`src/rtl/alsu_pkg.sv`:
```
// Shared definitions for the ALSU carry-chain sequencer and the ALSU select decode.
// Optional feature macro: CARRY_CHAIN_OVF_EN (signed overflow flag).
package alsu_pkg;

    // ALSU select codes, kept identical to the ALSU's own select decode
    localparam logic [3:0] SEL_ADD = 4'b0000;
    localparam logic [3:0] SEL_INC = 4'b1110;

    // Operation codes presented by the system controller
    localparam logic OP_ADD = 1'b0;
    localparam logic OP_INC = 1'b1;

    // Sequencer FSM states
    typedef enum logic [1:0] {
        ST_IDLE = 2'd0,
        ST_RUN  = 2'd1,
        ST_DONE = 2'd2
    } seq_state_e;

    // Width of the nibble index; a one-nibble chain still gets a 1-bit index
    function automatic int idx_width(input int nibbles);
        return (nibbles > 1) ? $clog2(nibbles) : 1;
    endfunction

endpackage

```
`src/rtl/alsu_carry_chain_sequencer_if.sv`:
```
// Bus between system controller / ALSU slice and the carry-chain sequencer.
// Optional feature macro: CARRY_CHAIN_OVF_EN (affects the Overflow signal only).
interface alsu_carry_chain_sequencer_if #(
    parameter int NIBBLES = 4
);
    // Controller request side
    logic                   Start;
    logic                   Op;
    logic [4*NIBBLES-1:0]   A;
    logic [4*NIBBLES-1:0]   B;
    logic                   Carry_In;

    // ALSU slice side
    logic [3:0]             Alsu_A;
    logic [3:0]             Alsu_B;
    logic [3:0]             Alsu_Sel;
    logic                   Alsu_Carry_In;
    logic [3:0]             Alsu_Result;
    logic                   Alsu_Carry_Out;

    // Status / result side
    logic                   Busy;
    logic                   Done;
    logic [4*NIBBLES-1:0]   Result;
    logic                   Carry_Out;
    logic                   Zero;
    logic                   Overflow;

    // Sequencer view
    modport slave (
        input  Start, Op, A, B, Carry_In, Alsu_Result, Alsu_Carry_Out,
        output Alsu_A, Alsu_B, Alsu_Sel, Alsu_Carry_In,
        output Busy, Done, Result, Carry_Out, Zero, Overflow
    );

    // Controller + ALSU view
    modport master (
        output Start, Op, A, B, Carry_In, Alsu_Result, Alsu_Carry_Out,
        input  Alsu_A, Alsu_B, Alsu_Sel, Alsu_Carry_In,
        input  Busy, Done, Result, Carry_Out, Zero, Overflow
    );

endinterface

```
`src/rtl/alsu_nibble_mux.sv`:
```
// Picks nibble[idx] of the latched operands and generates the ALSU select and
// carry-in for the current step of the chain. Everything is zero outside RUN.
// Optional feature macro: CARRY_CHAIN_OVF_EN (not used here).
module alsu_nibble_mux
    import alsu_pkg::*;
#(
    parameter int NIBBLES = 4,
    parameter int IDX_W   = 2
) (
    input  logic                  run_i,
    input  logic                  op_i,
    input  logic [IDX_W-1:0]      idx_i,
    input  logic [4*NIBBLES-1:0]  a_i,
    input  logic [4*NIBBLES-1:0]  b_i,
    input  logic                  carry_i,
    output logic [3:0]            alsu_a_o,
    output logic [3:0]            alsu_b_o,
    output logic [3:0]            alsu_sel_o,
    output logic                  alsu_cin_o
);

    logic [3:0] a_nib [NIBBLES];
    logic [3:0] b_nib [NIBBLES];

    // Split operands into per-slice nibbles
    generate
        for (genvar gi = 0; gi < NIBBLES; gi++) begin : g_split
            assign a_nib[gi] = a_i[4*gi +: 4];
            assign b_nib[gi] = b_i[4*gi +: 4];
        end
    endgenerate

    // Increment uses the ALSU's native increment only on nibble 0; the upper
    // nibbles ripple the carry through a plain add with B forced to zero.
    always_comb begin
        alsu_a_o   = 4'b0000;
        alsu_b_o   = 4'b0000;
        alsu_sel_o = SEL_ADD;
        alsu_cin_o = 1'b0;
        if (run_i) begin
            alsu_a_o = a_nib[idx_i];
            if (op_i == OP_INC) begin
                alsu_b_o = 4'b0000;
                if (idx_i == '0) begin
                    alsu_sel_o = SEL_INC;
                    alsu_cin_o = 1'b0;
                end else begin
                    alsu_sel_o = SEL_ADD;
                    alsu_cin_o = carry_i;
                end
            end else begin
                alsu_b_o   = b_nib[idx_i];
                alsu_sel_o = SEL_ADD;
                alsu_cin_o = carry_i;
            end
        end
    end

endmodule

```
`src/rtl/alsu_carry_chain_sequencer.sv`:
```
// Sequences a wide add / increment through a combinational 4-bit ALSU slice,
// one nibble per clock, feeding the slice carry-out back as the next carry-in.
// Optional feature macro: CARRY_CHAIN_OVF_EN enables the signed Overflow flag;
// without it Overflow is tied low and no sign state is kept.
module alsu_carry_chain_sequencer
    import alsu_pkg::*;
#(
    parameter int NIBBLES = 4
) (
    input  logic CLK,
    input  logic RST_N,
    alsu_carry_chain_sequencer_if.slave bus
);

    localparam int               W        = 4 * NIBBLES;
    localparam int               IDX_W    = idx_width(NIBBLES);
    localparam logic [IDX_W-1:0] IDX_LAST = IDX_W'(NIBBLES - 1);

    seq_state_e        state_q, state_d;
    logic [IDX_W-1:0]  idx_q, idx_d;
    logic              carry_q, carry_d;
    logic [W-1:0]      a_q, a_d;
    logic [W-1:0]      b_q, b_d;
    logic              op_q, op_d;
    logic [W-1:0]      result_q, result_d;
    logic              carry_out_q, carry_out_d;
    logic              zero_q, zero_d;
`ifdef CARRY_CHAIN_OVF_EN
    logic              ovf_q, ovf_d;
    logic              b_msb;
`endif

    logic [3:0]        mux_a, mux_b, mux_sel;
    logic              mux_cin;

    alsu_nibble_mux #(
        .NIBBLES (NIBBLES),
        .IDX_W   (IDX_W)
    ) u_nibble_mux (
        .run_i      (state_q == ST_RUN),
        .op_i       (op_q),
        .idx_i      (idx_q),
        .a_i        (a_q),
        .b_i        (b_q),
        .carry_i    (carry_q),
        .alsu_a_o   (mux_a),
        .alsu_b_o   (mux_b),
        .alsu_sel_o (mux_sel),
        .alsu_cin_o (mux_cin)
    );

`ifdef CARRY_CHAIN_OVF_EN
    // Effective B sign bit: increment behaves as A + 0 with an injected carry
    assign b_msb = (op_q == OP_INC) ? 1'b0 : b_q[W-1];
`endif

    // Next-state: accept in IDLE, collect one nibble per RUN cycle, flags on the last one
    always_comb begin
        state_d     = state_q;
        idx_d       = idx_q;
        carry_d     = carry_q;
        a_d         = a_q;
        b_d         = b_q;
        op_d        = op_q;
        result_d    = result_q;
        carry_out_d = carry_out_q;
        zero_d      = zero_q;
`ifdef CARRY_CHAIN_OVF_EN
        ovf_d       = ovf_q;
`endif
        case (state_q)
            ST_IDLE: begin
                if (bus.Start) begin
                    state_d = ST_RUN;
                    idx_d   = '0;
                    a_d     = bus.A;
                    b_d     = bus.B;
                    op_d    = bus.Op;
                    carry_d = (bus.Op == OP_ADD) ? bus.Carry_In : 1'b0;
                end
            end
            ST_RUN: begin
                result_d[4*idx_q +: 4] = bus.Alsu_Result;
                carry_d                = bus.Alsu_Carry_Out;
                if (idx_q == IDX_LAST) begin
                    // Flags are registered here so they are already valid while Done is high
                    state_d     = ST_DONE;
                    idx_d       = '0;
                    carry_out_d = bus.Alsu_Carry_Out;
                    zero_d      = (result_d == '0);
`ifdef CARRY_CHAIN_OVF_EN
                    ovf_d       = (a_q[W-1] == b_msb) && (bus.Alsu_Result[3] != a_q[W-1]);
`endif
                end else begin
                    idx_d = idx_q + 1'b1;
                end
            end
            ST_DONE: begin
                state_d = ST_IDLE;
            end
            default: begin
                state_d = ST_IDLE;
            end
        endcase
    end

    // State registers; reset discards any partial operation
    always_ff @(posedge CLK or negedge RST_N) begin
        if (!RST_N) begin
            state_q     <= ST_IDLE;
            idx_q       <= '0;
            carry_q     <= 1'b0;
            a_q         <= '0;
            b_q         <= '0;
            op_q        <= OP_ADD;
            result_q    <= '0;
            carry_out_q <= 1'b0;
            zero_q      <= 1'b0;
`ifdef CARRY_CHAIN_OVF_EN
            ovf_q       <= 1'b0;
`endif
        end else begin
            state_q     <= state_d;
            idx_q       <= idx_d;
            carry_q     <= carry_d;
            a_q         <= a_d;
            b_q         <= b_d;
            op_q        <= op_d;
            result_q    <= result_d;
            carry_out_q <= carry_out_d;
            zero_q      <= zero_d;
`ifdef CARRY_CHAIN_OVF_EN
            ovf_q       <= ovf_d;
`endif
        end
    end

    assign bus.Alsu_A        = mux_a;
    assign bus.Alsu_B        = mux_b;
    assign bus.Alsu_Sel      = mux_sel;
    assign bus.Alsu_Carry_In = mux_cin;

    assign bus.Busy      = (state_q != ST_IDLE);
    assign bus.Done      = (state_q == ST_DONE);
    assign bus.Result    = result_q;
    assign bus.Carry_Out = carry_out_q;
    assign bus.Zero      = zero_q;
`ifdef CARRY_CHAIN_OVF_EN
    assign bus.Overflow  = ovf_q;
`else
    assign bus.Overflow  = 1'b0;
`endif

endmodule
```
`src/flat_wrapper.sv`:
```
// flat-port wrapper written by rule: the top's interface ports become plain ports
module alsu_carry_chain_sequencer_flat import alsu_pkg::*;
#(
    parameter int NIBBLES = 4
)
  (CLK, RST_N, bus_Start, bus_Op, bus_A, bus_B, bus_Carry_In, bus_Alsu_Result, bus_Alsu_Carry_Out, bus_Alsu_A, bus_Alsu_B, bus_Alsu_Sel, bus_Alsu_Carry_In, bus_Busy, bus_Done, bus_Result, bus_Carry_Out, bus_Zero, bus_Overflow);
  alsu_carry_chain_sequencer_if #(.NIBBLES(NIBBLES)) bus_i ();
  input  logic CLK;
  input  logic RST_N;
  input wire logic [$bits(bus_i.Start)-1:0] bus_Start;
  input wire logic [$bits(bus_i.Op)-1:0] bus_Op;
  input wire logic [$bits(bus_i.A)-1:0] bus_A;
  input wire logic [$bits(bus_i.B)-1:0] bus_B;
  input wire logic [$bits(bus_i.Carry_In)-1:0] bus_Carry_In;
  input wire logic [$bits(bus_i.Alsu_Result)-1:0] bus_Alsu_Result;
  input wire logic [$bits(bus_i.Alsu_Carry_Out)-1:0] bus_Alsu_Carry_Out;
  output wire logic [$bits(bus_i.Alsu_A)-1:0] bus_Alsu_A;
  output wire logic [$bits(bus_i.Alsu_B)-1:0] bus_Alsu_B;
  output wire logic [$bits(bus_i.Alsu_Sel)-1:0] bus_Alsu_Sel;
  output wire logic [$bits(bus_i.Alsu_Carry_In)-1:0] bus_Alsu_Carry_In;
  output wire logic [$bits(bus_i.Busy)-1:0] bus_Busy;
  output wire logic [$bits(bus_i.Done)-1:0] bus_Done;
  output wire logic [$bits(bus_i.Result)-1:0] bus_Result;
  output wire logic [$bits(bus_i.Carry_Out)-1:0] bus_Carry_Out;
  output wire logic [$bits(bus_i.Zero)-1:0] bus_Zero;
  output wire logic [$bits(bus_i.Overflow)-1:0] bus_Overflow;
  assign bus_i.Start = bus_Start;
  assign bus_i.Op = bus_Op;
  assign bus_i.A = bus_A;
  assign bus_i.B = bus_B;
  assign bus_i.Carry_In = bus_Carry_In;
  assign bus_i.Alsu_Result = bus_Alsu_Result;
  assign bus_i.Alsu_Carry_Out = bus_Alsu_Carry_Out;
  assign bus_Alsu_A = bus_i.Alsu_A;
  assign bus_Alsu_B = bus_i.Alsu_B;
  assign bus_Alsu_Sel = bus_i.Alsu_Sel;
  assign bus_Alsu_Carry_In = bus_i.Alsu_Carry_In;
  assign bus_Busy = bus_i.Busy;
  assign bus_Done = bus_i.Done;
  assign bus_Result = bus_i.Result;
  assign bus_Carry_Out = bus_i.Carry_Out;
  assign bus_Zero = bus_i.Zero;
  assign bus_Overflow = bus_i.Overflow;
  alsu_carry_chain_sequencer #(.NIBBLES(NIBBLES)) u_core (.CLK(CLK), .RST_N(RST_N), .bus(bus_i));
endmodule
```
`config.mk`:
```
export PLATFORM = ihp-sg13g2
export DESIGN_NAME = alsu_carry_chain_sequencer_flat
export DESIGN_NICKNAME = d
export VERILOG_FILES = /design/src/rtl/alsu_pkg.sv /design/src/rtl/alsu_carry_chain_sequencer_if.sv /design/src/rtl/alsu_nibble_mux.sv /design/src/rtl/alsu_carry_chain_sequencer.sv /design/src/flat_wrapper.sv
export SDC_FILE = /design/constraint.sdc
export NUM_CORES = 1
export LEC_CHECK = 0
export BUFFER_PORTS_ARGS = -buffer_cell sg13g2_buf_1
export CORE_MARGIN = 18
export CORE_UTILIZATION = 53
export CTS_CLUSTER_DIAMETER = 100
export DETAILED_ROUTE_END_ITERATION = 10
export GPL_TIMING_DRIVEN = 0
export PLACE_DENSITY = 0.85
export SYNTH_ARGS = -nofsm -noshare
export SYNTH_HDL_FRONTEND = slang
export SYNTH_SLANG_ARGS = --single-unit
export TNS_END_PERCENT = 20
```
`constraint.sdc`:
```
create_clock -name CLK -period 1.2 [get_ports CLK]
set_input_delay 0.18 -clock CLK [delete_from_list [all_inputs] [get_ports CLK]]
set_output_delay 0.18 -clock CLK [all_outputs]
set_load 0.05 [all_outputs]
```
==> impl_metrics.yaml, run 1 <==
run_status:
  outcome: "finished, violations left"
  violations: "negative setup slack"
min_path:
  holdCritStartpoint: "bus_B[14]"
  hold_path_class: "input port to flop"
  worst_hold_path.endpoint: "u_core.b_q[14]"
  hold_depth: 2
timing:
  grt_setup_unrepaired: "yes"
  hold_viol: 0
  tightestPinTransition_ns: 0.237
  finalSetupViolCount: 6
  finalCritPeriodShare_pct: 102
  timing.final.max_slew_violations: 0
  slew-limit-headroom_pct: 90.6
  fanout_violations: 0
  clock-skew-final_ns: 0.00428
  clock.fmax_ghz: 0.816
  post-route-worst-setup-slack_ns: -0.0262
  final.setup.tns_ns: -0.0834
  period_minus_slack_ns: 1.23
setup_path:
  setup.worst_path.class: "flop to output pin"
  worst-endpoint-arrival_ns: 1.05
  worstPathMaxFanout: 7
  worstRegToRegCells: 7
  critical_path.reg2reg.endpoint: "u_core.bus.Zero"
  end_kind: "output pin"
  worstSetupStartpointType: "flop"
  worstPathRequired_ns: 1.02
  timing.rr.start: "u_core.idx_q[0]"
  register_to_register_path_setup_slack_ns: 0.03
  crit_path_start: "u_core.idx_q[0]"
job:
  max-cap-violations: 0
layout:
  final_layout_size_suffix_gt1_share_pct: 15.9
  design.final.nets: 340
  antenna_cells_inserted: 0
  final_core_util_pct: 68.5
  layout-area-overhead-vs-synth_pct: 23.6
power_and_ir_drop:
  ir_drop_mv: 9.02
  static-leakage-power_nw: 213
  power.density_cell_area_nw_per_um2: 1480
global_routing:
  aggregate_global_routing_overflow: 0
  first_global_vias: 1863
  initial_antenna_violation_count: 0
  grt_usage_pct: 7.27
  grt_max_degree: 9
  grt_pass1_wl_um: 13400
cts:
  cell_at_the_root_of_the_clock_tree: "sg13g2_buf_4"
  numCtsBuffers: 9
  cts_tree: "built"
  cts.hold.buffers_added: 0
  cts.sink_count: 56
  cts_htree_levels: 3
  clkTransAtPathRegs_ns: 0.05
  cts.path.max_buffers: 2
  clkLatencyLatePin_ns: 0.23
synth:
  ys_top_cells_by_area: "sg13g2_dfrbpq_1 (58%), sg13g2_mux2_1 (20%), sg13g2_mux4_1 (6.5%)"
  post-synth-top-area-cell: "sg13g2_dfrbpq_1"
  synth_largest_type_area_fraction_pct: 58.3
  synth_ff_type: "sg13g2_dfrbpq_1"
  count_of_distinct_cell_types_in_the_synthesized_netlist: 27
  synth.cell_area_um2: 4710
  synth_seq_cells: 56
  syn_avg_cell_area_um2: 24.9
  synthCells: 189
  synth-seq-area-share_pct: 58.3
  yosys-top-cells-count: "sg13g2_dfrbpq_1 (56), sg13g2_mux2_1 (51), sg13g2_nor2_1 (11)"
  synth.most_common_cell: "sg13g2_dfrbpq_1"
  yosys_warnings: 1
floorplanning:
  floorplan_core_area_um2: 8490
  initial_core_util_pct: 55.4
  design.portCount: 76
  die_h_um: 130
  count_of_inserted_tapcells: 0
  floorplan.die_area_um2: 17000
  placement_rows: 24
  die_x_um: 130
detailed_routing:
  remaining_drc_errors: 0
  metal2_length_um: 4740
  drt_wl_total_um: 8900
  detail_route.iter0.violations: 87
  routed_via_density: 5.95
  wl_per_cell_um: 30.1
  first_pass_iters: 4
  detailroute.via_count: 1762
  wl_metal3_um: 3980
  routed-wl-metal4_um: 177
  count_of_nets_left_with_antenna_violations_after_detail_routing: 0
place:
  dp.final_hpwl_um: 6940
  place.gp.congestion: 0.529
  place.port_buffers: 73
[cells in the final DEF, fill, tap and decap left out]
master | Yosys | final
sg13g2_nand4_1 | 1 | 1
sg13g2_and2_1 | 10 | 9
sg13g2_nor2_2 | 0 | 3
sg13g2_a22oi_1 | 1 | 1
sg13g2_nor2b_2 | 2 | 2
sg13g2_nor2b_1 | 1 | 1
sg13g2_a21oi_1 | 3 | 3
sg13g2_mux4_1 | 8 | 8
sg13g2_nand3_1 | 2 | 2
sg13g2_inv_2 | 0 | 1
sg13g2_buf_1 | 5 | 84
sg13g2_tielo | 1 | 2
sg13g2_and3_1 | 1 | 1
sg13g2_dfrbpq_1 | 56 | 53
sg13g2_a221oi_1 | 1 | 1
sg13g2_nor3_1 | 4 | 4
sg13g2_inv_1 | 3 | 2
sg13g2_buf_2 | 1 | 5
sg13g2_nand2b_1 | 2 | 2
sg13g2_a21o_1 | 1 | 1
sg13g2_buf_8 | 5 | 13
sg13g2_or4_1 | 1 | 1
sg13g2_or2_1 | 2 | 2
sg13g2_nor2_1 | 11 | 8
sg13g2_nand2_1 | 7 | 5
sg13g2_o21ai_1 | 5 | 5
sg13g2_mux2_1 | 51 | 51
sg13g2_buf_4 | 2 | 15
sg13g2_dfrbpq_2 | 0 | 3
sg13g2_nand2_2 | 0 | 2
sg13g2_nor4_1 | 2 | 2
sg13g2_and2_2 | 0 | 1
sg13g2_buf_16 | 0 | 2
[worst max-delay path by stage]
stage / end / slack, ns / depth (start not counted)
2_1_floorplan: bus_Alsu_Sel[2] / 0.10 / 5
3_3_place_gp: u_core.b_q[14] / -0.51 / 1
3_5_place_dp: bus_Alsu_A[2] / -0.46 / 7
4_1_cts: bus_Alsu_A[2] / -0.09 / 6
5_1_grt: bus_Alsu_B[0] / -0.08 / 5
6_report: bus_Alsu_A[2] / -0.03 / 5
[worst max-delay path: stages (launching register included)]
cell	delay, ns
sg13g2_dfrbpq_2	0.23
sg13g2_buf_16	0.09
sg13g2_buf_16	0.08
sg13g2_mux4_1	0.22
sg13g2_and2_1	0.10
sg13g2_buf_8	0.09
[power by group]
part	internal (mW)	switching, mW	total (mW)
combinational	1.92	1.85	3.78
sequential	3.79	0.396	4.18
clock	0.277	0.369	0.646
[what timing repair did]
| item | in CTS | in global routing |
|---|---|---|
| resized for setup | 46 | 14 |
| endpoints found under the setup margin | 13 | 36 |
| pin swaps | 0 | 3 |
| endpoints found under the hold margin | 0 | 0 |
| setup buffers | 2 | 9 |
[cell families (layout without fill, tap and decap cells)]
logic type,after synthesis,in the layout,synth area share [%]
AOI/OAI and AO/OA,11,11,2.35
other,1,2,0.154
muxes,59,59,26.1
buffers and inverters,16,122,4.43
and+or+nand+nor,46,46,8.64
DFF,56,56,58.3
[metrics by stage]
step | total power, mW | std cells | instance area, µm² | setup slack [ns] | hold WS, ns
floorplan | 6.67 | 190 | 4720 | 0.104 | 0.277
global placement | 7.31 | 263 | 5250 | -0.507 | 0.283
detailed placement | 7.46 | 279 | 5360 | -0.456 | 0.280
CTS | 8.57 | 289 | 5740 | -0.0881 | 0.121
global route | 8.98 | 296 | 5820 | -0.0801 | 0.108
finish | 8.61 | 296 | 5820 | -0.0262 | 0.129
[state kept, by name, summed over array words and instances (netlist names)]
name                  flops
u_core.a_q               16
u_core.b_q               16
u_core.bus.Result        16
u_core.idx_q              2
u_core.state_q            2
u_core.bus.Carry_Out      1
u_core.bus.Zero           1
u_core.carry_q            1
u_core.op_q               1
[routing by layer]
layer	part of all wire [%]	GRT usage, %	vias to the layer above
Metal5	0	0	-
Metal4	2.0	0	0
Metal3	45	11.3	39
Metal2	53	18.8	784
Metal1	-	-	939
[area by class of cell]
cell class / instances / area, µm²
tie cells: 2 / 14.5
fillers: 369 / 2670
multi-input cells: 116 / 1770
inverters: 3 / 18.1
clock buffers: 9 / 131
flip-flops and latches: 56 / 2750
plain buffers: 11 / 191
repair buffers: 99 / 949
Power figures use the tool's default switching activity.
==> run 2, diff against run 1 <==
--- a/config.mk
+++ b/config.mk
@@ -11,7 +11,7 @@
 export CTS_CLUSTER_DIAMETER = 100
 export DETAILED_ROUTE_END_ITERATION = 10
 export GPL_TIMING_DRIVEN = 0
-export PLACE_DENSITY = 0.85
+export PLACE_DENSITY = 0.79
 export SYNTH_ARGS = -nofsm -noshare
 export SYNTH_HDL_FRONTEND = slang
 export SYNTH_SLANG_ARGS = --single-unit
==> run 2 against run 1 <==
  * The run still ends with negative setup slack unresolved
  * Non-clock buffer count shrank 6
  * Critical path depth is the same
  * Clock power grew 2%
  * Sequential power is essentially flat
  * Via count shrank 1.6%
  * Power grew 0.56%
  * Sequential share of layout area grew 0.10 points
  * Cell count shrank 2.0%
  * Combinational power grew 1%
  * Maximum frequency grew 0.21%
  * Wire length grew 0.11%
==> impl_metrics.yaml, run 2 (same netlist as run 1, synthesis figures left out) <==
cts:
  cell_at_the_root_of_the_clock_tree: "sg13g2_buf_4"
  clkLatencyLatePin_ns: 0.24
  cts.hold.buffers_added: 0
  cts_htree_levels: 3
  cts.sink_count: 56
  cts.path.max_buffers: 2
  clkTransAtPathRegs_ns: 0.05
  numCtsBuffers: 9
  cts_tree: "built"
setup_path:
  setup.worst_path.class: "flop to output pin"
  critical_path.cell_chain: "buf_16 -> buf_2 -> mux4_1 -> and2_1 -> buf_8"
  worstSetupStartpointType: "flop"
  critical-path-max-stage-delay_ns: 0.23
  cp_num_buf_inv: 3
  worst-endpoint-arrival_ns: 1.04
  worstPathRequired_ns: 1.02
  end_kind: "output pin"
  worstPathMaxFanout: 4
  critical_path.slowest_cell: "sg13g2_dfrbpq_2"
  critPathTopFamily: "buffers and inverters"
detailed_routing:
  first_pass_iters: 4
  count_of_nets_left_with_antenna_violations_after_detail_routing: 0
  drt_wl_total_um: 8910
  routed_via_density: 5.98
  remaining_drc_errors: 0
  detailroute.via_count: 1733
  wl_per_cell_um: 30.7
  detail_route.iter0.violations: 96
timing:
  grt_setup_unrepaired: "yes"
  slew-limit-headroom_pct: 90.2
  finalCritPeriodShare_pct: 102
  clock.fmax_ghz: 0.817
  post-route-worst-setup-slack_ns: -0.0237
  timing.final.max_slew_violations: 0
  finalSetupViolCount: 7
  period_minus_slack_ns: 1.22
  tightestPinTransition_ns: 0.245
  hold_viol: 0
  fanout_violations: 0
  final.setup.tns_ns: -0.103
  clock-skew-final_ns: 0.00769
  timing.hold.ws_ns: 0.122
run_status:
  outcome: "finished, violations left"
  violations: "negative setup slack"
power_and_ir_drop:
  power.density_cell_area_nw_per_um2: 1490
  ir_drop_mv: 10.5
  power.switching_mw: 2.62
  switching_share_pct: 30.3
  p_int_mw: 6.03
  clockPowerShare_pct: 7.6
  static-leakage-power_nw: 214
  seqPwrFrac_pct: 48.3
  comb_power_share_pct: 44.1
floorplanning:
  initial_core_util_pct: 55.4
  die_h_um: 130
  count_of_inserted_tapcells: 0
  die_x_um: 130
  placement_rows: 24
  design.portCount: 76
  floorplan_core_area_um2: 8490
  floorplan.die_area_um2: 17000
global_routing:
  grt_usage_pct: 7.33
  aggregate_global_routing_overflow: 0
  initial_antenna_violation_count: 0
  first_global_vias: 1913
  grt_pass1_wl_um: 13600
  grt_max_degree: 9
layout:
  antenna_cells_inserted: 0
  layout.cells.most_common: "sg13g2_buf_1"
  design.final.nets: 334
  final_layout_size_suffix_gt1_share_pct: 16.6
  layout-area-overhead-vs-synth_pct: 23.4
  mostFrequentLayoutCells: "sg13g2_buf_1 (77), sg13g2_dfrbpq_1 (53), sg13g2_mux2_1 (51)"
job:
  max-cap-violations: 0
place:
  place.gp.congestion: 0.517
  dp.final_hpwl_um: 7040
  place.port_buffers: 73
min_path:
  hold_path_class: "input port to flop"
run 2: cell types whose count changed in the layout (fill, tap and decap cells not counted), sizes merged:
cell | previous run | this run
buf | 119 | 113
run 2: per-layer routing:
layer	wire [µm]	up-vias	track usage [%]
Metal1	-	929	-
Metal2	4640	783	17.9
Metal3	4170	21	12.1
Metal4	110	0	0
Metal5	0	-	0
run 2: cell type report:
cell class                      instances  area (µm²)
Inverter                                3        18.1
Timing Repair Buffer                   92         920
Multi-Input combinational cell        116        1770
Tie cell                                2        14.5
Buffer                                 12         207
Sequential cell                        56        2750
Fill cell                             379        2690
Clock buffer                            9         131
run 2: path summary, 6_finish.rpt:
kind / start / endpoint / slack [ns] / cells past startpoint
worst max-delay path: u_core.idx_q[0] / bus_Alsu_B[3] / -0.02 / 5
worst min-delay path: bus_A[14] / u_core.a_q[14] / 0.12 / 2
worst max register to register: u_core.state_q[0] / u_core.a_q[12] / 0.14 / 6
worst min register to register: u_core.bus.Zero / u_core.bus.Zero / 0.30 / 2
max in group asynchronous: RST_N / u_core.a_q[0] / 0.63 / 3
min in group asynchronous: RST_N / u_core.bus.Result[13] / 0.44 / 3
run 2: power by group through the flow:
stage                     sequential (mW)  combinational (mW)  clock [mW]
after floorplan                      4.54                2.13           0
after global placement               4.17                3.16           0
after detailed placement             4.18                3.27           0
after CTS                            4.17                3.77       0.671
after global routing                 4.26                4.02       0.734
final                                4.18                3.82       0.658
run 2: what timing repair did:
item                       in CTS  in global routing
gates resized for setup        49                 12
pin swaps                       1                  4
setup buffers                   2                  1
setup endpoints to repair      19                 23
run 2: metrics by stage:
stage	power, mW	cell area, µm²	utilization [%]	instances	worst slack [ns]
2_1_floorplan	6.67	4720	-	190	0.104
3_3_place_gp	7.33	5250	61.8	263	-0.524
3_5_place_dp	7.45	5370	63.2	280	-0.429
4_1_cts	8.61	5760	67.8	290	-0.0673
5_1_grt	9.02	5810	68.4	290	-0.0856
6_report	8.66	5810	68.4	290	-0.0237
run 2: worst reg2reg max path, stage delays in order, from the launching register on:
cell	delay, ns
sg13g2_dfrbpq_2	0.21
sg13g2_inv_1	0.09
sg13g2_nand3_1	0.06
sg13g2_buf_4	0.13
sg13g2_buf_8	0.09
sg13g2_buf_2	0.16
sg13g2_mux2_1	0.20
==> run 3, diff against run 2 <==
--- a/config.mk
+++ b/config.mk
@@ -5,13 +5,14 @@
 export SDC_FILE = /design/constraint.sdc
 export NUM_CORES = 1
 export LEC_CHECK = 0
-export BUFFER_PORTS_ARGS = -buffer_cell sg13g2_buf_1
 export CORE_MARGIN = 18
-export CORE_UTILIZATION = 53
-export CTS_CLUSTER_DIAMETER = 100
+export CORE_UTILIZATION = 55
+export CTS_CLUSTER_DIAMETER = 200
+export CTS_CLUSTER_SIZE = 5
 export DETAILED_ROUTE_END_ITERATION = 10
+export DONT_BUFFER_PORTS = 1
 export GPL_TIMING_DRIVEN = 0
-export PLACE_DENSITY = 0.79
+export PLACE_DENSITY = 0.71
 export SYNTH_ARGS = -nofsm -noshare
 export SYNTH_HDL_FRONTEND = slang
 export SYNTH_SLANG_ARGS = --single-unit
==> run 3 against run 2 <==
  * The flow still finishes with violations (negative setup slack)
  * Worst hold slack worse by 0.078 ns
  * Utilization down 5.3 points
  * Highest routed layer is now Metal5
  * Largest cell class unchanged
  * Sequential power up 12%
  * Critical endpoint is now bus_Alsu_Sel[2]
==> impl_metrics.yaml, run 3 (same netlist as run 1, synthesis figures left out) <==
floorplanning:
  die_x_um: 129
  design.portCount: 76
  initial_core_util_pct: 56.3
  floorplan_core_area_um2: 8360
  die_h_um: 129
  floorplan.die_area_um2: 16500
  placement_rows: 24
  count_of_inserted_tapcells: 0
setup_path:
  worst-endpoint-arrival_ns: 1.04
  setup.worst_path.class: "flop to output pin"
  worstPathMaxFanout: 4
  worstPathRequired_ns: 1.02
  end_kind: "output pin"
  worstSetupStartpointType: "flop"
min_path:
  hold_path_class: "input port to async pin"
global_routing:
  grt_util_metal3_pct: 11.4
  aggregate_global_routing_overflow: 0
  grt_max_degree: 57
  grt_busiest_layer: "Metal2"
  grt_usage_pct: 7.43
  grt_pass1_wl_um: 12900
  grt_use_metal4_pct: 0
  initial_antenna_violation_count: 0
  first_global_vias: 1651
  grt.metal2_usage_pct: 19.3
timing:
  finalSetupViolCount: 2
  period_minus_slack_ns: 1.22
  fanout_violations: 0
  final.setup.tns_ns: -0.0322
  clock.fmax_ghz: 0.822
  clock-skew-final_ns: 0.00753
  grt_setup_unrepaired: "yes"
  finalCritPeriodShare_pct: 101
  slew-limit-headroom_pct: 81.7
  hold_viol: 0
  tightestPinTransition_ns: 0.459
  post-route-worst-setup-slack_ns: -0.0163
  timing.final.max_slew_violations: 0
detailed_routing:
  wl_metal3_um: 3850
  detailroute.via_count: 1523
  first_pass_iters: 4
  remaining_drc_errors: 0
  detail_route.iter0.violations: 84
  routed-wl-metal4_um: 154
  drt_wl_total_um: 8560
  metal2_length_um: 4550
  wl_per_cell_um: 38.2
  routed_via_density: 6.80
  count_of_nets_left_with_antenna_violations_after_detail_routing: 0
cts:
  cts.hold.buffers_added: 0
  clkTransAtPathRegs_ns: 0.05
  cts.sink_count: 56
  cts_htree_levels: 3
  cell_at_the_root_of_the_clock_tree: "sg13g2_buf_4"
  numCtsBuffers: 9
  cts.path.max_buffers: 2
  cts_tree: "built"
  clkLatencyLatePin_ns: 0.23
layout:
  layout.cells.most_common: "sg13g2_dfrbpq_1"
  design.final.nets: 268
  fin_area_um2: 5270
  final_layout_size_suffix_gt1_share_pct: 22.8
  antenna_cells_inserted: 0
  fill_cells: 395
  layout-area-overhead-vs-synth_pct: 12.0
  mostFrequentLayoutCells: "sg13g2_dfrbpq_1 (52), sg13g2_mux2_1 (51), sg13g2_buf_1 (17)"
power_and_ir_drop:
  totalPowerFinal_mw: 8.28
  power.density_cell_area_nw_per_um2: 1570
  ir_drop_mv: 13.2
  static-leakage-power_nw: 233
place:
  place.gp.congestion: 0.533
  dp.final_hpwl_um: 6500
  dp_slack_ns: -0.403
  place.port_buffers: 0
  placed_cell_area_um2: 4770
run_status:
  violations: "negative setup slack"
  outcome: "finished, violations left"
job:
  max-cap-violations: 0
-- run 3: timing repair --
| action | 4_1_cts | 5_1_grt |
|---|---|---|
| setup endpoints to repair | 27 | 38 |
| setup buffers | 11 | 10 |
| pin swaps | 6 | 9 |
| resized for setup | 39 | 11 |
-- run 3: area by class of cell --
class | instances | area, µm² | share of cell area [%]
Buffer | 12 | 212 | 4.03
Tie cell | 2 | 14.5 | 0.275
Clock buffer | 9 | 131 | 2.48
Multi-Input combinational cell | 116 | 1780 | 33.8
Inverter | 3 | 21.8 | 0.413
Sequential cell | 56 | 2750 | 52.2
Timing Repair Buffer | 26 | 361 | 6.85
-- run 3: routing by layer --
layer / share of wire, % / up-vias
Metal1: - / 793
Metal2: 53 / 709
Metal3: 45 / 19
Metal4: 1.8 / 2
Metal5: 0.070 / -
-- run 3: path summary, 6_finish.rpt --
| kind | startpoint | to | slack (ns) | depth (start not counted) |
|---|---|---|---|---|
| min reg2reg | u_core.carry_q | u_core.carry_q | 0.31 | 2 |
| min in group CLK | bus_A[15] | u_core.a_q[15] | 0.07 | 1 |
| max | u_core.idx_q[0] | bus_Alsu_Sel[2] | -0.02 | 4 |
| max in group asynchronous | RST_N | u_core.bus.Result[9] | 1.11 | 0 |
| min | RST_N | u_core.b_q[1] | 0.04 | 0 |
| max reg2reg | u_core.idx_q[0] | u_core.bus.Zero | 0.05 | 9 |
-- run 3: worst max-delay path, cell delays in order, from the launching register on --
cell             delay [ns]
sg13g2_dfrbpq_2        0.22
sg13g2_nor2_2          0.08
sg13g2_nand2_2         0.06
sg13g2_nor2_2          0.26
sg13g2_buf_8           0.18
-- run 3: per-stage QoR --
step | cells | hold WS (ns) | utilization (%)
6_report | 224 | 0.0431 | 63.0
5_1_grt | 224 | 0.0196 | 63.0
4_1_cts | 216 | 0.0453 | 61.4
3_5_place_dp | 197 | 0.296 | 57.0
3_3_place_gp | 190 | 0.300 | 56.4
2_1_floorplan | 190 | 0.277 | -
-- run 3: power breakdown --
part	internal [mW]	total, mW	switching [mW]
sequential	3.79	4.68	0.886
clock	0.277	0.643	0.367
combinational	1.70	2.96	1.26
total	5.77	8.28	2.51
